==> config.mk <==
export PLATFORM = ihp-sg13g2
export DESIGN_NAME = mem_stage_ctrl
export DESIGN_NICKNAME = d
export VERILOG_FILES = /design/src/rtl/mem_stage_ctrl.sv
export SDC_FILE = /design/constraint.sdc
export NUM_CORES = 1
export LEC_CHECK = 0
export ABC_CLOCK_PERIOD_IN_PS = 1400
export BUFFER_PORTS_ARGS = -buffer_cell sg13g2_buf_2
export CORE_ASPECT_RATIO = 0.8
export CORE_UTILIZATION = 46
export DETAILED_ROUTE_END_ITERATION = 7
export PLACE_DENSITY = 0.91
export SLEW_MARGIN = 20
export SYNTH_ARGS = -nofsm -noshare
export SYNTH_HDL_FRONTEND = slang
export SYNTH_SLANG_ARGS = --single-unit
==> constraint.sdc <==
create_clock -name clk -period 1.4 [get_ports clk]
set_input_delay 0 -clock clk [delete_from_list [all_inputs] [get_ports clk]]
set_output_delay 0 -clock clk [all_outputs]
set_load 0.02 [all_outputs]
==> src/rtl/mem_stage_ctrl.sv <==
// MEM stage controller: decodes the EX/MEM memory bundle, runs the data-memory
// handshake with a bounded wait, formats load/store data and launches MEM/WB.
module mem_stage_ctrl #(
  parameter int TIMEOUT = 16,
  parameter int CNT_W   = 5
) (
  input  logic        clk,
  input  logic        rst,
  input  logic        ex_mem_valid,
  input  logic [11:0] ex_mem_mem,
  input  logic [9:0]  ex_mem_wb,
  input  logic [31:0] ex_mem_alu,
  input  logic [31:0] ex_mem_wdata,
  output logic        dmem_req,
  output logic        dmem_we,
  output logic [31:0] dmem_addr,
  output logic [3:0]  dmem_be,
  output logic [31:0] dmem_wdata,
  input  logic [31:0] dmem_rdata,
  input  logic        dmem_ready,
  output logic        mem_stall,
  output logic        mem_wb_valid,
  output logic [9:0]  mem_wb_wb,
  output logic [31:0] mem_wb_result,
  output logic        misalign_err,
  output logic        bus_err
);

  typedef enum logic {IDLE = 1'b0, WAIT = 1'b1} state_t;

  localparam logic [CNT_W-1:0] TO = CNT_W'(TIMEOUT);

  state_t           state, state_nxt;
  logic [CNT_W-1:0] cnt, cnt_nxt;
  logic             req_int, stall_int, at_limit;

  logic       mem_read, mem_write, load_unsigned;
  logic [1:0] size;
  logic       acc, bad;
  logic       unused_bits;

  assign mem_read      = ex_mem_mem[0];
  assign mem_write     = ex_mem_mem[1];
  assign size          = ex_mem_mem[3:2];
  assign load_unsigned = ex_mem_mem[4];
  assign unused_bits   = ^ex_mem_mem[11:5];

  assign acc = ex_mem_valid & (mem_read | mem_write);
  assign bad = (mem_read & mem_write) |
               (size == 2'b11) |
               ((size == 2'b01) & ex_mem_alu[0]) |
               ((size == 2'b10) & (ex_mem_alu[1:0] != 2'b00));

  assign at_limit = (cnt == TO);

  always_ff @(posedge clk or posedge rst) begin
    if (rst) begin
      state <= IDLE;
      cnt   <= '0;
    end else begin
      state <= state_nxt;
      cnt   <= cnt_nxt;
    end
  end

  always_comb begin
    state_nxt = state;
    cnt_nxt   = cnt;
    req_int   = 1'b0;
    stall_int = 1'b0;
    case (state)
      IDLE: begin
        req_int = acc & ~bad;
        if (req_int & ~dmem_ready) begin
          stall_int = 1'b1;
          state_nxt = WAIT;
          cnt_nxt   = CNT_W'(1);
        end
      end
      WAIT: begin
        req_int = 1'b1;
        if (dmem_ready || at_limit) begin
          state_nxt = IDLE;
          cnt_nxt   = '0;
        end else begin
          stall_int = 1'b1;
          cnt_nxt   = cnt + CNT_W'(1);
        end
      end
      default: begin
        state_nxt = IDLE;
        cnt_nxt   = '0;
      end
    endcase
  end

  // Reset must kill the request even before the state flop settles.
  assign dmem_req  = req_int & ~rst;
  assign mem_stall = stall_int & ~rst;
  assign dmem_we   = mem_write;
  assign dmem_addr = {ex_mem_alu[31:2], 2'b00};

  always_comb begin
    dmem_be    = 4'b1111;
    dmem_wdata = '0;
    if (mem_write) begin
      case (size)
        2'b00: begin
          dmem_be    = 4'b0001 << ex_mem_alu[1:0];
          dmem_wdata = {4{ex_mem_wdata[7:0]}};
        end
        2'b01: begin
          dmem_be    = 4'b0011 << ex_mem_alu[1:0];
          dmem_wdata = {2{ex_mem_wdata[15:0]}};
        end
        default: begin
          dmem_be    = 4'b1111;
          dmem_wdata = ex_mem_wdata;
        end
      endcase
    end
  end

  logic [7:0]  ld_byte;
  logic [15:0] ld_half;
  logic [31:0] load_data;

  assign ld_byte = dmem_rdata[{ex_mem_alu[1:0], 3'b000} +: 8];
  assign ld_half = dmem_rdata[{ex_mem_alu[1], 4'b0000} +: 16];

  always_comb begin
    load_data = dmem_rdata;
    case (size)
      2'b00: load_data = load_unsigned ? {24'b0, ld_byte} : {{24{ld_byte[7]}}, ld_byte};
      2'b01: load_data = load_unsigned ? {16'b0, ld_half} : {{16{ld_half[15]}}, ld_half};
      default: load_data = dmem_rdata;
    endcase
  end

  // MEM/WB launch; a stalled cycle inserts a bubble.
  always_ff @(posedge clk or posedge rst) begin
    if (rst) begin
      mem_wb_valid  <= 1'b0;
      mem_wb_wb     <= '0;
      mem_wb_result <= '0;
      misalign_err  <= 1'b0;
      bus_err       <= 1'b0;
    end else begin
      misalign_err <= 1'b0;
      bus_err      <= 1'b0;
      if (stall_int) begin
        mem_wb_valid  <= 1'b0;
        mem_wb_wb     <= '0;
        mem_wb_result <= '0;
      end else if (state == WAIT) begin
        mem_wb_valid <= 1'b1;
        if (dmem_ready) begin
          mem_wb_wb     <= ex_mem_wb;
          mem_wb_result <= mem_read ? load_data : ex_mem_alu;
        end else begin
          mem_wb_wb     <= '0;
          mem_wb_result <= ex_mem_alu;
          bus_err       <= 1'b1;
        end
      end else if (!ex_mem_valid) begin
        mem_wb_valid  <= 1'b0;
        mem_wb_wb     <= '0;
        mem_wb_result <= '0;
      end else if (acc && bad) begin
        mem_wb_valid  <= 1'b1;
        mem_wb_wb     <= '0;
        mem_wb_result <= ex_mem_alu;
        misalign_err  <= 1'b1;
      end else begin
        mem_wb_valid  <= 1'b1;
        mem_wb_wb     <= ex_mem_wb;
        mem_wb_result <= (acc && mem_read) ? load_data : ex_mem_alu;
      end
    end
  end

endmodule

==> Flow_metrics.wiki, run 1 <==
{| class="wikitable"
! Metric !! Value
|-
| P&R area growth vs syn || 44.1%
|-
| Flip-flop cell with the highest count after synthesis || sg13g2_dfrbpq_1
|-
| Reg-to-reg critical path endpoint || mem_wb_result[25]
|-
| Number of clock buffers inserted by TritonCTS || 9
|-
| Area fraction of the dominant cell type after synthesis || 40.0%
|-
| Run status || complete, no violations
|-
| Skew-Pair Late Insertion Delay || 230 ps
|-
| Area of the core || approximately 13000 µm²
|-
| Worst Reg2Reg Path Length in Cells || 6
|-
| Number of pins with negative max-slew slack in the final report || 0
|-
| Routability cong. || around 0.61
|-
| Antenna cells || 0
|-
| Number of clock sinks || roughly 50
|-
| Max Cap Viol || 0
|-
| DP Wirelength || 16000 µm
|-
| Chip height || 139 µm
|-
| Master of the slowest instance on the critical path || sg13g2_dfrbpq_1
|-
| Worst min-delay path class || in -> reg
|-
| Max-fanout violation count || 0
|-
| Setup TNS || 0 ps
|-
| Finished Layout Cells || 708
|-
| Final critical-path setup slack || 131 ps
|-
| Mapped Area || ~6200 µm²
|-
| Final number of setup-violating endpoints || 0
|-
| Maximum number of pins on one net before global-route repair || 9
|-
| Number of placement rows || 27
|-
| CP max FO || 8
|-
| Minimum setup slack among reg-to-reg paths || around 130 ps
|-
| Maximum clock insertion buffer count || 2
|-
| Clock tree from TritonCTS || done
|-
| Post-route DRC || 0
|-
| Inst Count DP || 646
|-
| Number of failing hold endpoints at the final stage || 0
|-
| Die area || 23000 µm²
|-
| Wire length of the first global-routing pass || ~30000 µm
|-
| Net Sw Power || approximately 0.0009 W
|-
| Antenna viol nets, final || 0
|-
| Portion of total power attributed to the clock network || about 16%
|-
| Pre-antenna DRT Iters || 4
|-
| Total number of nets in the final design || between 800 and 900
|-
| Kind of cell with the highest combined delay on the critical path || simple AND/OR/NAND/NOR gates
|-
| Switching Fraction || approximately a quarter
|-
| CP Class || reg -> reg
|-
| Fraction of final layout cells sized beyond drive strength 1 || a little over a third
|-
| Number of buffers and inverters on the critical path || 2
|-
| Critical Path, Cell by Cell || inv_1 -> and3_1 -> a21o_1 -> or2_1 -> buf_2 -> o21ai_1
|-
| Least-Margin Pin Slew || ~370 ps
|-
| Leakage || about 340 nW
|-
| Required time worst endpoint || roughly 1500 ps
|-
| Sequential area share after synthesis || ~40%
|-
| Cells taking the most area after synthesis || sg13g2_dfrbpq_1, sg13g2_o21ai_1, sg13g2_and2_1, sg13g2_buf_1, sg13g2_nand2_1
|-
| Starting density of the core || a little under half
|-
| End point of the most critical hold path || mem_wb_result[16]
|-
| Total wire length after detailed routing || 21300 µm
|-
| Count of synthesis-stage warnings from yosys || 1
|-
| Unrepaired setup endpoints after global routing || false
|-
| Area after detailed placement || ~8000 µm²
|-
| Total area of multi-input combinational cells || slightly above 3000 µm²
|-
| Seq. cell area || about 2500 µm²
|-
| Die outline width || around 170 µm
|-
| Register clock-pin slew on the reported worst setup and hold paths || about 50 ps
|-
| Power density cells || slightly above 400 nW/µm²
|-
| Element type at the critical path start || flip-flop
|-
| Number of global-route vias before repair || between 4000 and 5000
|-
| Gate count after technology mapping || 432
|-
| Congestion Overflow GR || 0
|-
| End-of-flow core utilization || between 60% and 70%
|-
| Antenna violations before repair || 0
|-
| Post-DR wirelength/cell || roughly 30 µm
|-
| Number of vias per cell || between 5 and 6
|-
| Relative slew margins || 85.2%
|-
| Post-route design area || ~9000 µm²
|-
| Sequential power share || between 50% and 60%
|-
| Number of H-tree levels || 3
|-
| Number of distinct library cell variants in the gate-level netlist after synthesis || 30
|-
| Number of top-level pins || around 240
|-
| Cell internal power dissipation || 0.00281 W
|-
| Cell at the root of the clock tree || sg13g2_buf_4
|-
| Vias after detailed routing || 4167
|-
| Startpoint of the tightest hold check path || dmem_rdata[16]
|-
| Violation count after the first detailed-routing iteration || about 420
|-
| Critical path's largest stage delay || 260 ps
|-
| Critical path capture point type || flip-flop
|-
| Syn_area_per_cell || around 14 µm²
|-
| Critical path arrival || roughly 1400 ps
|-
| Relative contribution of combinational cells to total power || roughly a quarter
|-
| Cell type contributing the most total cell area after synthesis || sg13g2_dfrbpq_1
|-
| Port buffer count || approximately 230
|-
| Cells on Worst Hold Path || 3
|-
| Post-layout minimum cycle time || approximately 1300 ps
|-
| Global-route usage over all layers || about an eighth
|-
| #FFs+latches synth || between 50 and 60
|-
| F_max || just under 800 MHz
|-
| Tapcells inserted || 0
|-
| Worst supply voltage drop on vdd || about 4100 µV
|-
| Layout Skew || 7.68 ps
|-
| Fin crit share || slightly above 90%
|-
| Count of fill cells added during filler insertion || ~620
|-
| Origin of the critical flop-to-flop path || state
|-
| Pre-CTS setup slack || between 70 and 80 ps
|}
==> layer usage <==
| layer | track usage (%) | up-vias | routed length [µm] |
|---|---|---|---|
| Metal2 | 29.2 | 1909 | 10100 |
| Metal3 | 18.6 | 227 | 9780 |
| Metal4 | 0.117 | 4 | 1350 |
| Metal1 | - | 2027 | - |
| Metal5 | 0 | - | 13 |
==> worst min-delay path: stages <==
cell and delay (ps):
sg13g2_buf_2 70, sg13g2_a21oi_1 90, sg13g2_o21ai_1 60
==> cell usage in the layout, fill, tap and decap left out <==
cell                  netlist  layout
sg13g2_and3_1               1       1
sg13g2_buf_1               55      45
sg13g2_and2_1              48      48
sg13g2_nand2_1             50      50
sg13g2_nor2_1              13      13
sg13g2_mux2_1              19      19
sg13g2_nand3b_1             1       1
sg13g2_tielo                1       2
sg13g2_inv_1                6      11
sg13g2_buf_2                2     233
sg13g2_buf_4                1       9
sg13g2_and4_1               2       2
sg13g2_a221oi_1             9       9
sg13g2_a21o_1              26      26
sg13g2_nor2_2               1       1
sg13g2_a22oi_1             10      10
sg13g2_nor3_1               2       1
sg13g2_nor3_2               0       1
sg13g2_nor2b_1             24      24
sg13g2_nand3_1              3       3
sg13g2_nor4_2               1       1
sg13g2_o21ai_1             49      49
sg13g2_nor4_1               1       1
sg13g2_a21oi_1             38      38
sg13g2_or2_1                2       2
sg13g2_xnor2_1              1       1
sg13g2_nor2b_2              1       1
sg13g2_dlygate4sd3_1        0      48
sg13g2_dfrbpq_1            51      51
sg13g2_nand2b_1             7       7
==> stage by stage <==
stage	hold WS [ps]	power, W
floorplan	55.9	0.00268
global placement	151	0.00300
detailed placement	150	0.00304
CTS	3.71	0.00366
global route	1.22	0.00385
finish	8.72	0.00371
==> cell type report <==
type / instances / share of cell area, %
Timing Repair Buffer: 326 / 35.8
Tie cell: 2 / 0.161
Clock inverter: 5 / 0.302
Multi-Input combinational cell: 309 / 34.1
Sequential cell: 51 / 27.8
Inverter: 6 / 0.363
Clock buffer: 9 / 1.45
==> registers in the layout, summed over array words and instances (netlist names) <==
register,cells
mem_wb_valid,1
misalign_err,1
mem_wb_wb,10
state,1
mem_wb_result,32
cnt,5
bus_err,1
==> synth_stat cells, types with 2 or more instances <==
| cell | number |
|---|---|
| sg13g2_a21o_1 | 26 |
| sg13g2_buf_8 | 5 |
| sg13g2_nor2b_1 | 24 |
| sg13g2_buf_1 | 55 |
| sg13g2_and2_1 | 48 |
| sg13g2_a22oi_1 | 10 |
| sg13g2_nand3_1 | 3 |
| sg13g2_buf_16 | 2 |
| sg13g2_dfrbpq_1 | 51 |
| sg13g2_nor3_1 | 2 |
| sg13g2_o21ai_1 | 49 |
| sg13g2_a221oi_1 | 9 |
| sg13g2_nor2_1 | 13 |
| sg13g2_mux2_1 | 19 |
| sg13g2_a21oi_1 | 38 |
| sg13g2_inv_1 | 6 |
| sg13g2_nand2_1 | 50 |
| sg13g2_or2_1 | 2 |
| sg13g2_and4_1 | 2 |
| sg13g2_buf_2 | 2 |
| sg13g2_nand2b_1 | 7 |
==> what timing repair did <==
action / in CTS / in global routing
gates resized for setup: 0 / 3
hold endpoints to repair: 41 / 3
endpoints found under the setup margin: 0 / 10
setup buffers: 0 / 0
hold buffers: 45 / 3
==> worst max-delay path by stage <==
| stage | startpoint | endpoint | slack (ps) | depth (start not counted) |
|---|---|---|---|---|
| after floorplan | cnt[3] | mem_wb_result[11] | 280 | 7 |
| after global placement | cnt[3] | mem_wb_result[7] | 170 | 6 |
| after detailed placement | cnt[3] | mem_wb_result[23] | 80 | 6 |
| after CTS | cnt[3] | mem_wb_result[23] | 60 | 6 |
| after global routing | state | mem_wb_result[25] | 30 | 6 |
| final | state | mem_wb_result[25] | 130 | 6 |
==> power groups by stage <==
stage | clock network [W] | registers [W] | logic, W
floorplan | 0 | 0.00225 | 0.000434
global placement | 0 | 0.00218 | 0.000822
detailed placement | 0 | 0.00218 | 0.000854
CTS | 0.000568 | 0.00216 | 0.000933
global route | 0.000641 | 0.00217 | 0.00104
finish | 0.000581 | 0.00216 | 0.000965
==> cell families after synthesis <==
logic type | count (synthesis) | synth area share (%)
and+or+nand+nor | 157 | 21.6
AOI/OAI and AO/OA | 132 | 21.8
buffers and inverters | 71 | 10.8
DFF | 51 | 40.0
muxes | 19 | 5.52
xor gates and xnor gates | 1 | 0.232
other | 1 | 0.116
Power figures use the tool's default switching activity.
==> run 2, diff against run 1 <==
- CORE_UTILIZATION: 46 -> 35
- PLACE_DENSITY: 0.91 -> 0.73
==> run 2 against run 1 <==
Sequential power barely moved; register-to-register slack worse by 30 ps; non-clock buffer count decreased by 16; via count down 8.1%; first-iteration DRC count fell by 36%; clock power is 45% higher; hold slack better by 5.2 ps; sequential share of layout area is 0.56 points higher; cell area decreased by 2.0%; die area increased by 24%; routed wire length is 7.6% lower; combinational power fell by 5.2%.
==> Flow_metrics.wiki, run 2 (same netlist as run 1, synthesis figures left out) <==
{| class="wikitable"
! Metric !! Value
|-
| Number of clock sinks || 51 (unchanged)
|-
| Worst min-delay path class || in -> reg
|-
| Total power draw || 0.00393 W (+5.9%)
|-
| Post-route Metal2 wirelength || 9870 µm (-2.6%)
|-
| Routed Metal3 length || 9470 µm (-3.2%)
|-
| Post-layout minimum cycle time || 1300 ps (+25.9 ps)
|-
| Setup TNS || 0 ps (unchanged)
|-
| Worst supply voltage drop on vdd || 4620 µV (+12%)
|-
| Wire length of the first global-routing pass || 29000 µm (-3.5%)
|-
| Reg with most FFs || mem_wb_result
|-
| Relative slew margins || 85.6% (+0.40 points)
|-
| Number of global-route vias before repair || 4013 (-1.3%)
|-
| Critical path endpoint || mem_wb_result[15]
|-
| CP Class || reg -> reg
|-
| Critical path capture point type || flip-flop
|-
| Element type at the critical path start || flip-flop
|-
| Pre-antenna DRT Iters || 4 (unchanged)
|-
| Flip-flop count of the largest register, all copies and words added || 32 (unchanged)
|-
| Register clock-pin slew on the reported worst setup and hold paths || 30 ps (-20 ps)
|-
| Area after detailed placement || 8040 µm² (-0.11%)
|-
| Max Cap Viol || 0 (unchanged)
|-
| Global-route usage over all layers || 9.03% (-2.7 points)
|-
| Max-fanout violation count || 0 (unchanged)
|-
| Unrepaired setup endpoints after global routing || false
|-
| Final number of setup-violating endpoints || 0 (unchanged)
|-
| Fraction of final layout cells sized beyond drive strength 1 || 35.4% (+0.66 points)
|-
| Startpoint of the tightest hold check path || ex_mem_alu[19]
|-
| Cell at the root of the clock tree || sg13g2_buf_8
|-
| Minimum setup slack among reg-to-reg paths || 100 ps (-30 ps)
|-
| Tapcells inserted || 0 (unchanged)
|-
| Skew-Pair Late Insertion Delay || 180 ps (-50 ps)
|-
| P&R area growth vs syn || 41.3%
|-
| F_max || 772 MHz (-2.0%)
|-
| Congestion Overflow GR || 0 (unchanged)
|-
| Worst Reg2Reg Path Length in Cells || 7 (+1)
|-
| Leakage || 600 nW (+75%)
|-
| Number of failing hold endpoints at the final stage || 0 (unchanged)
|-
| Antenna violations before repair || 0 (unchanged)
|-
| Number of pins with negative max-slew slack in the final report || 0 (unchanged)
|-
| Antenna viol nets, final || 0 (unchanged)
|-
| CP max FO || 8 (unchanged)
|-
| Post-DR wirelength/cell || 28.4 µm (-5.4%)
|-
| Layout Skew || 6.93 ps (-0.746 ps)
|-
| Least-Margin Pin Slew || 361 ps (-9.94 ps)
|-
| End-of-flow core utilization || 50.6% (-17 points)
|-
| Required time worst endpoint || 1440 ps (-60 ps)
|-
| Maximum number of pins on one net before global-route repair || 9 (unchanged)
|-
| Total wire length after detailed routing || 19700 µm (-7.6%)
|-
| Starting density of the core || 35.8% (-11 points)
|-
| Origin of the critical flop-to-flop path || cnt[3]
|-
| Number of H-tree levels || 3 (unchanged)
|-
| Most frequent standard cell in the layout excluding fill and tap cells || sg13g2_buf_2
|-
| Chip height || 154 µm (+11%)
|-
| Violation count after the first detailed-routing iteration || 265 (-36%)
|-
| Clock tree from TritonCTS || done
|-
| Area of the core || 17400 µm² (+32%)
|-
| Power density cells || 445 nW/µm² (+8.0%)
|-
| Port buffer count || 228 (unchanged)
|-
| Die outline width || 184 µm (+12%)
|-
| Run status || complete, no violations
|-
| Antenna cells || 0 (unchanged)
|-
| DP Wirelength || 15900 µm (-0.37%)
|-
| Post-route DRC || 0 (unchanged)
|-
| Maximum clock insertion buffer count || 2 (unchanged)
|-
| Number of vias per cell || 5.54 (-5.9%)
|-
| Number of top-level pins || 238 (unchanged)
|-
| Routability cong. || 0.617 (+0.78%)
|-
| Largest registers in the final layout || mem_wb_result: 32 flops, mem_wb_wb: 10 flops, cnt: 5 flops
|-
| Most used cells in the layout excluding fill and tap cells || sg13g2_buf_2, sg13g2_dfrbpq_1, sg13g2_nand2_1
|-
| Post-CTS Setup Bufs || 0 (unchanged)
|-
| Routed Metal4 length || 334 µm (-75%)
|-
| Critical path launch point || cnt[3]
|-
| Total number of nets in the final design || 811 (-1.9%)
|-
| Number of clock buffers inserted by TritonCTS || 9 (unchanged)
|-
| Die area || 28500 µm² (+24%)
|-
| Fin crit share || 92.5% (+1.8 points)
|-
| Reg-to-reg critical path endpoint || mem_wb_result[15]
|-
| Critical path arrival || 1340 ps (-30 ps)
|-
| Post-route design area || 8820 µm² (-2.0%)
|-
| Number of placement rows || 31 (+15%)
|-
| Vias after detailed routing || 3831 (-8.1%)
|}
[run 2: worst min-delay path by stage]
stage	endpoint	slack [ps]	cells after the start
after floorplan	dmem_req	60	1
after global placement	dmem_addr[25]	150	2
after detailed placement	mem_wb_wb[3]	150	2
after CTS	mem_wb_result[19]	0.7	3
after global routing	mem_wb_result[19]	3	3
final	mem_wb_result[19]	10	3
[run 2: repair_timing]
action | CTS | global route
hold buffers | 33 | 0
resized for setup | 0 | 3
endpoints found under the setup margin | 0 | 15
hold endpoints to repair | 33 | 0
[run 2: per-stage QoR]
stage | instances | hold WS, ps | setup slack [ps]
final | 692 | 13.9 | 105
after global routing | 692 | 2.91 | 2.68
after CTS | 692 | 0.670 | 83.9
after detailed placement | 645 | 151 | 100
after global placement | 645 | 150 | 162
after floorplan | 433 | 55.9 | 284
[run 2: worst max-delay path, stage by stage, from the launching register on]
cell and delay, ps:
sg13g2_dfrbpq_1 210, sg13g2_nor3_1 190, sg13g2_nand2_1 120, sg13g2_a221oi_1 180, sg13g2_buf_2 170, sg13g2_buf_1 170
sg13g2_nand2_1 90, sg13g2_o21ai_1 40
[run 2: cell type report]
cell class | instances | area, µm²
clock inverter | 5 | 27.2
clock buffer | 9 | 212
inverter | 6 | 32.7
multi-input combinational | 309 | 3070
timing repair buffer | 310 | 2970
tie | 2 | 14.5
fill | 1026 | 8610
sequential | 51 | 2500
[run 2: power breakdown]
| part | switching [W] | internal [W] |
|---|---|---|
| clock network | 0.000361 | 0.000484 |
| registers | 0.0000352 | 0.00213 |
| logic | 0.000500 | 0.000415 |
| total | 0.000896 | 0.00303 |
[run 2: metal layers]
| metal | part of all wire (%) | up-vias | track usage (%) |
|---|---|---|---|
| Metal5 | 0 | - | 0 |
| Metal3 | 48 | 58 | 15.3 |
| Metal4 | 1.7 | 0 | 0 |
| Metal2 | 50 | 1779 | 21.4 |
| Metal1 | - | 1994 | - |
